==> config.mk <==
export PLATFORM = asap7
export DESIGN_NAME = multi_cycle_core
export DESIGN_NICKNAME = d
export VERILOG_FILES = /design/src/rtl/multi_cycle_core.sv
export SDC_FILE = /design/constraint.sdc
export NUM_CORES = 2
export LEC_CHECK = 0
export ABC_AREA = 1
export BUFFER_PORTS_ARGS = -buffer_cell BUFx4_ASAP7_75t_R
export CAP_MARGIN = 10
export CORE_MARGIN = 0.75
export CORE_UTILIZATION = 63
export CORNER = TC
export DETAILED_ROUTE_END_ITERATION = 6
export GPL_ROUTABILITY_DRIVEN = 0
export HOLD_SLACK_MARGIN = 6.0
export PLACE_DENSITY = 0.9
export SKIP_CTS_REPAIR_TIMING = 1
export SKIP_LAST_GASP = 1
export SLEW_MARGIN = 20
export SYNTH_ARGS = -nofsm -noshare
export SYNTH_HDL_FRONTEND = slang
export SYNTH_SLANG_ARGS = --single-unit
==> constraint.sdc <==
# times in ps, capacitances in fF
create_clock -name clk -period 525 [get_ports clk]
set_input_delay 52.5 -clock clk [delete_from_list [all_inputs] [get_ports clk]]
set_output_delay 52.5 -clock clk [all_outputs]
set_load 2 [all_outputs]
==> src/rtl/multi_cycle_core.sv <==
// multi_cycle_core: multi-cycle RV32I-subset core on a unified memory port
// Ports: clk, rst (async active-low); mem_req/mem_we/mem_addr/mem_wdata out, mem_rdata/mem_ready in;
// halted (only with ILLEGAL_TRAP_EN); instret retired-instruction count.
// Build option: define ILLEGAL_TRAP_EN to halt on unsupported instructions instead of retiring them as NOPs.
module multi_cycle_core #(
  parameter logic [31:0] RESET_PC = 32'h0000_0000,
  parameter int INSTRET_W = 32
) (
  input  logic                 clk,
  input  logic                 rst,
  output logic                 mem_req,
  output logic                 mem_we,
  output logic [31:0]          mem_addr,
  output logic [31:0]          mem_wdata,
  input  logic [31:0]          mem_rdata,
  input  logic                 mem_ready,
  output logic                 halted,
  output logic [INSTRET_W-1:0] instret
);
`ifdef ILLEGAL_TRAP_EN
  localparam bit TRAP = 1'b1;
`else
  localparam bit TRAP = 1'b0;
`endif
  typedef enum logic [3:0] {
    FETCH, DECODE, EXEC_R, EXEC_I, ALU_WB, MEM_ADR, MEM_RD, MEM_WB, MEM_WR, BRANCH, JAL, HALT
  } state_t;
  state_t state, state_n;
  logic [31:0] pc, oldpc, ir, a, b, imm, aluout, mdr, imm_d, opb, sum, alu, wd;
  logic [31:0] regs [32];
  logic [6:0] opc;
  logic [2:0] f3;
  logic [4:0] rd;
  logic is_r, is_i, is_ld, is_st, is_br, is_jal, legal, retire, wr_en;
  assign opc = ir[6:0];
  assign f3 = ir[14:12];
  assign rd = ir[11:7];
  assign is_r = opc == 7'h33 && ((ir[31:25] == 7'h00 && f3 inside {3'd0, 3'd2, 3'd6, 3'd7}) ||
                                 (ir[31:25] == 7'h20 && f3 == 3'd0));
  assign is_i = opc == 7'h13 && f3 inside {3'd0, 3'd2, 3'd6, 3'd7};
  assign is_ld = opc == 7'h03 && f3 == 3'd2;
  assign is_st = opc == 7'h23 && f3 == 3'd2;
  assign is_br = opc == 7'h63 && f3[2:1] == 2'b00;
  assign is_jal = opc == 7'h6F;
  assign legal = is_r | is_i | is_ld | is_st | is_br | is_jal;
  assign imm_d = is_st  ? {{20{ir[31]}}, ir[31:25], ir[11:7]} :
                 is_br  ? {{19{ir[31]}}, ir[31], ir[7], ir[30:25], ir[11:8], 1'b0} :
                 is_jal ? {{11{ir[31]}}, ir[31], ir[19:12], ir[20], ir[30:21], 1'b0} :
                          {{20{ir[31]}}, ir[31:20]};
  // ir[30] selects sub only for R-type; I-type always adds
  assign opb = state == EXEC_R ? b : imm;
  assign sum = (state == EXEC_R && ir[30]) ? a - opb : a + opb;
  assign alu = f3 == 3'd7 ? a & opb :
               f3 == 3'd6 ? a | opb :
               f3 == 3'd2 ? {31'b0, $signed(a) < $signed(opb)} : sum;
  assign wr_en = state inside {ALU_WB, MEM_WB, JAL};
  assign wd = state == JAL ? oldpc + 32'd4 : state == MEM_WB ? mdr : aluout;
  assign halted = TRAP && state == HALT;
  always_ff @(posedge clk or negedge rst)
    if (!rst) state <= FETCH;
    else state <= state_n;
  // mem_req is gated by rst so nothing is requested while reset is held
  always_comb begin
    state_n = state;
    mem_req = 1'b0;
    mem_we = 1'b0;
    mem_addr = pc;
    mem_wdata = b;
    retire = 1'b0;
    case (state)
      FETCH: begin
        mem_req = rst;
        state_n = mem_ready ? DECODE : FETCH;
      end
      DECODE: begin
        state_n = is_r ? EXEC_R : is_i ? EXEC_I : (is_ld | is_st) ? MEM_ADR :
                  is_br ? BRANCH : is_jal ? JAL : TRAP ? HALT : FETCH;
        retire = !legal && !TRAP;
      end
      EXEC_R, EXEC_I: state_n = ALU_WB;
      MEM_ADR: state_n = is_ld ? MEM_RD : MEM_WR;
      MEM_RD: begin
        mem_req = rst;
        mem_addr = {aluout[31:2], 2'b00};
        state_n = mem_ready ? MEM_WB : MEM_RD;
      end
      MEM_WR: begin
        mem_req = rst;
        mem_we = 1'b1;
        mem_addr = {aluout[31:2], 2'b00};
        state_n = mem_ready ? FETCH : MEM_WR;
        retire = mem_ready;
      end
      ALU_WB, MEM_WB, BRANCH, JAL: begin
        state_n = FETCH;
        retire = 1'b1;
      end
      HALT: state_n = HALT;
      default: state_n = FETCH;
    endcase
  end
  always_ff @(posedge clk or negedge rst)
    if (!rst) begin
      pc <= RESET_PC;
      oldpc <= RESET_PC;
      ir <= '0;
      a <= '0;
      b <= '0;
      imm <= '0;
      aluout <= '0;
      mdr <= '0;
      instret <= '0;
      for (int i = 0; i < 32; i++) regs[i] <= '0;
    end else begin
      if (state == FETCH && mem_ready) begin
        ir <= mem_rdata;
        oldpc <= pc;
        pc <= pc + 32'd4;
      end
      if (state == DECODE) begin
        a <= regs[ir[19:15]];
        b <= regs[ir[24:20]];
        imm <= imm_d;
      end
      if (state == EXEC_R || state == EXEC_I) aluout <= alu;
      if (state == MEM_ADR) aluout <= a + imm;
      if (state == MEM_RD && mem_ready) mdr <= mem_rdata;
      if (wr_en && rd != 5'd0) regs[rd] <= wd;
      // ir[12] distinguishes bne from beq
      if ((state == BRANCH && ((a == b) != ir[12])) || state == JAL) pc <= oldpc + imm;
      if (retire) instret <= instret + INSTRET_W'(1);
    end
endmodule

-- Word-level counts from Yosys, hierarchy flattened
Cells that the tools add are included.
- output and inout bits: 99
- register bits after elaboration: 1305
- bits of input ports: 35
- reductions and logical operators: 30
- bitwise logic cells: 11
- mux-type cells: 37
- magnitude comparators: 5
- eq/ne operators: 23
- add/subtract/negate cells: 7
- operators with widths (operator ; count):
    $bwmux 1024 ; 1
    $mux 32 ; 17
    $bmux 32 s5 ; 2
    $demux 32 s5 ; 1
    $add 32x32->32 ; 3
    $add 32x3->32 const B ; 2
    $mux 20 ; 3
    $add 32x1->32 const B ; 1
    $and 32x32->32 ; 1
    $eq 32x32->1 ; 1
    $lt 32x32->1 ; 1
    $or 32x32->32 ; 1
    $sub 32x32->32 ; 1
    $mux 4 ; 7
    $pmux 4 s7 ; 1
    $eq 7x6->1 const B ; 3
    $ge 6x6->1 const B ; 3
    $not 5->6 ; 3
    $eq 4x3->1 const B ; 4
    $eq 4x4->1 const B ; 4
    $eq 7x7->1 const B ; 2
    $logic_and 1x1->1 ; 13
    $eq 4x2->1 const B ; 2
    $eq 7x2->1 const B ; 1
    other kinds (22) ; 35

-- Longest topological paths before layout
- word-level depth: 12
- depth in mapped cells: 21

-- Worst setup path before layout
OpenSTA, ideal clock, no wires.
- path type: register to register
- start point: register state[1]
- end point: register aluout[30]
- stages on the path, launching flop included: 18
- path slack: 38.2 ps
- library setup time: 23.0 ps
- arrival time: 463.8 ps
- buffers on the path: 1
- period minus slack after synthesis: 486.8 ps
- cells stage by stage: DFFASRHQNx1 > INVx2 > NAND2x2 > OAI21x1 > INVx4 > BUFx6f > OAI21x1 > NAND2x2 > NAND2x2 > NOR2x1 > AOI21x1 > NAND2x1 > OAI21x1 > NAND2x1 > AND2x2 > OAI21x1 > AOI21x1 > AOI21x1
- word-level cells in the longest chain between the ends: 9
- RTL lines (element ; RTL line ; RTL):
    start: declaration ; 28 ; state_t state, state_n;
    start signal: assignment ; 61 ; else state <= state_n;
    $eq 4x2->1 ; 51, 52, 125 ;
    $mux 32 ; 51 ; assign opb = state == EXEC_R ? b : imm;
    $add 32x32->32 or $sub 32x32->32 (tied branches) ; 52 ; assign sum = (state == EXEC_R && ir[30]) ? a - opb : a + opb;
    $mux 32 ; 52 ;
    $mux 32 ; 55 ; f3 == 3'd2 ? {31'b0, $signed(a) < $signed(opb)} : sum;
    $mux 32 ; 54 ; f3 == 3'd6 ? a | opb :
    $mux 32 ; 53 ; assign alu = f3 == 3'd7 ? a & opb :
    $mux 32 ; 125 ; if (state == EXEC_R || state == EXEC_I) aluout <= alu;
    $mux 32 ; 126 ; if (state == MEM_ADR) aluout <= a + imm;
    end signal: assignment ; 125 ;
    end signal: assignment ; 126 ;
    end: declaration ; 29 ; logic [31:0] pc, oldpc, ir, a, b, imm, aluout, mdr, imm_d, opb, sum, alu, wd;
Parallel ways exist; a longest one is shown, timed or not. The select of a mux whose other input is x is not followed.
A chain may end at the register's enable or synchronous reset.

-- Worst setup path after layout
- start point: register state[0]
- end point: output mem_addr[20]
- word-level cells in the longest chain between the ends: 3
- RTL lines (element ; RTL line ; RTL):
    $eq 4x3->1 or $eq 4x4->1 (tied branches) ; 70 ; case (state)
    $reduce_or 2->1 (no line) * ; - ;
    $mux 32 * ; 70 ;
    end: declaration ; 13 ; output logic [31:0] mem_addr,
Every way passes the cells marked *; elsewhere a longest branch is shown, timed or not.

==> summary.md <==
| Metric | Value |
|---|---|
| Status | finished, violations left |
| Violated checks | slew limit, setup timing |
| Row cnt | 169 |
| Largest stage delay on the critical path | 76 ps |
| Worst EP arrival | 474 ps |
| Critical path's slowest cell | DFFASRHQNx1 |
| Total track usage | 0.205 |
| WL M4 | 8.88 mm |
| Clock power frac | 0.251 |
| Worst path required time | 473 ps |
| TNS Setup | -2.21 ps |
| Ys Warns | 1 |
| Relative slew slack | -0.188 |
| Beginning of the critical path | state[0] |
| Lkg Pwr | 1.14 uW |
| Avg Cell Area, Syn | 0.125 sq um |
| CTS sink count | 1,273 |
| Register area | 483 sq um |
| Ports | 134 |
| Switching Power | 4820 uW |
| Top Usage Layer GRT | M2 |
| Cell taking the most area after synthesis | DFFASRHQNx1 |
| R2r setup slk | 4 ps |
| CTS tree | built |
| Drt via density | 8.91 |
| Post-DRT Antenna Nets | 0 |
| CTS Buf Count | 72 |
| Synth async-reset ratio | 1.00 |
| Peak VDD IR | 4.25 mV |
| Vias in the first global route | 94,900 |
| N_diodes | 0 |
| Routed WL per cell | 3.24 um |
| Min-delay worst type | primary input to register |
| Final period utilization | 1.00 |
| Fin crit period | 526 ps |
| IO buf count | 132 |
| Worst setup SP type | register |
| Crit. End Element | output pin |
| Flops & latches, synth | 1,273 |
| Layout Utilization | 0.684 |
| Switching Fraction | 0.457 |
| DRC viols | 0 |
| Final setup viols | 4 |
| Sequential share of power | 0.219 |
| Comb pwr share | 0.530 |
| Kind of critical path | register to output pin |
| Core area | 2080 sq um |
| Max-cap violations | 0 |
| Starting density of the core | 0.632 |
| Final hold vios | 0 |
| Setup ws final | -1.01 ps |
| First-pass GRT wire length | 56.8 mm |
| Fmax | 1.90 GHz |
| Crit path to | mem_addr[20] |
| Die Height | 47.2 um |
| Chip width | 47.2 um |
| Reg2Reg Depth | 17 |
| DRT Pass-1 Iters | 5 |
| M2 Use GR | 0.432 |
| H-tree levels | 3 |
| Final Max Tran Viols | 140 |
| Top-count cell post-synth | AO21x1 |
| Reg2reg start | state[1] |
| Area growth syn-to-layout | 8.25% |
| Slew @ Worst Pin | 380 ps |
| Cell count after synthesis | 10,600 |
| Clock Tree Buf Depth | 3 |
| Share of cells above drive strength 1 | 0.204 |
| Sequential cell area fraction in the yosys report | 0.366 |
| Peak fanout along the critical path | 28 |
| RSZ-0062 raised after global routing | true |
| WL M3 | 18.8 mm |
| Mapped cell area | 1320 sq um |
| Area occupied by multi-input gates | 729 sq um |
| Hold Worst Slack | 11.5 ps |
| CTS clk-pin slew, worst paths | 19 ps |
| Power Density | 7400 nW/um^2 |
| Clk_skew | 14.5 ps |
| Total number of vias | 108,000 |
| Post-DP HPWL | 26.6 mm |
| Largest net degree at the start of global routing | 145 |
| Clk Latency, worst-skew pair | 105 ps |
| Post-synth top cells | AO21x1, DFFASRHQNx1, NOR2x1 |
| Main flop type after synthesis | DFFASRHQNx1 |
| R2r endpoint | aluout[19] |
| Area contributors post-synth | DFFASRHQNx1, AO21x1, NOR2x1 |
| Internal | 5730 uW |
| M4 usage | 0.0890 |
| GR Layer Usage M3 | 0.415 |
| GRT overflow | 0 |
| Iter 0 DRT Violations | 3,109 |
| Critical Path Most Common Cell | NOR2x1 |
| Fillers | 9,202 |
| Area of placed instances | 1380 sq um |
| Top-area cell type share of the netlist area | 0.366 |
| CP Cell Sequence | INVx2 > NOR2x1 > BUFx10 > BUFx3 > AND2x2 > NOR2x2 > BUFx16f > NOR2x1 > AO21x1 > BUFx4 |
| Clock root cell | BUFx16f |
| Design Area, Final | 1430 sq um |
| Synth cell types | 46 |
| Nets@finish | 11,700 |
| Die Area | 2230 sq um |
| DRT M2 WL | 9.14 mm |
| Routed WL | 39.3 mm |
registers in the layout, summed over array words and instances (netlist names), 32 cells and up:
name	cells
mem_wdata	32
oldpc	32
regs	992
a	32
aluout	32
pc	32
instret	32
ir	32
mdr	32
critical path, delay by kind of cell (launching register included):
kind,cells,cell delay [ps]
DFF,1,76
AOI/OAI and AO/OA,1,26
and+or+nand+nor,4,110
buffers and inverters,5,140
power by group through the flow:
| stage | registers (uW) | logic (uW) | clock network [uW] |
|---|---|---|---|
| floorplan | 2160 | 4500 | 0 |
| global placement | 2340 | 5330 | 0 |
| detailed placement | 2350 | 5400 | 0 |
| CTS | 2310 | 5420 | 2620 |
| global route | 2320 | 5700 | 2700 |
| finish | 2310 | 5590 | 2650 |
how the worst min path moves through the flow:
stage | start | to | slack [ps] | depth (start not counted)
after global placement | pc[31] | pc[31] | 56 | 1
after global routing | mem_rdata[19] | ir[19] | 6 | 4
after CTS | rst | oldpc[31] | -52 | 1
final | mem_rdata[19] | ir[19] | 12 | 4
after detailed placement | pc[5] | pc[5] | 58 | 1
after floorplan | rst | a[0] | 31 | 0
cell families after synthesis:
group	Yosys count	share of synthesized area
compound gates	4711	0.351
simple gates	2587	0.179
buf+inv	1809	0.0807
flops	1273	0.366
xor+xnor	173	0.0211
fa+ha+maj	18	0.00196
other cells	2	0.0000664
cell type report:
cell class | count | share of cell area
clock inverter | 27 | 0.00259
timing repair buffer | 620 | 0.0474
inverter | 902 | 0.0280
clock buffer | 105 | 0.0250
sequential | 1273 | 0.338
tap | 423 | 0.00865
multi-input combinational | 7489 | 0.511
tie | 1274 | 0.0391
per-stage QoR:
| step | instances | power (uW) | worst slack, ps |
|---|---|---|---|
| 2_1_floorplan | 11800 | 6660 | 38.2 |
| 3_3_place_gp | 11900 | 7680 | 3.62 |
| 3_5_place_dp | 11900 | 7750 | -4.28 |
| 4_1_cts | 12000 | 10300 | -31.4 |
| 5_1_grt | 12100 | 10700 | -12.0 |
| 6_report | 12100 | 10600 | -1.01 |
cell usage in the layout (no fill, tap or decap), types with 19 or more instances in the layout:
cell type    count
XOR2x2         128
BUFx3          269
NOR3x1          30
BUFx4          132
OAI22x1         73
NAND3x1         65
NAND2x1        362
AOI21x1        590
BUFx24          70
AOI22x1         20
BUFx2           79
AND2x2         456
OA21x2         849
AO21x1        2714
BUFx10          39
XNOR2x2         45
AND4x1          21
AOI211x1        23
AO32x1          29
OAI21x1        329
BUFx6f         116
NAND2x2         19
INVx1          886
NOR2x1        1239
TIEHIx1       1273
OA211x2         66
DFFASRHQNx1   1273
OR3x1          111
AND3x1         232
metal layers:
metal	part of all wire	vias up
M5	0.055	136
M7	0.0023	-
M6	0.0045	20
M1	-	36300
M3	0.48	13500
M2	0.23	56500
M4	0.23	1487
Power figures use the tool's default switching activity.
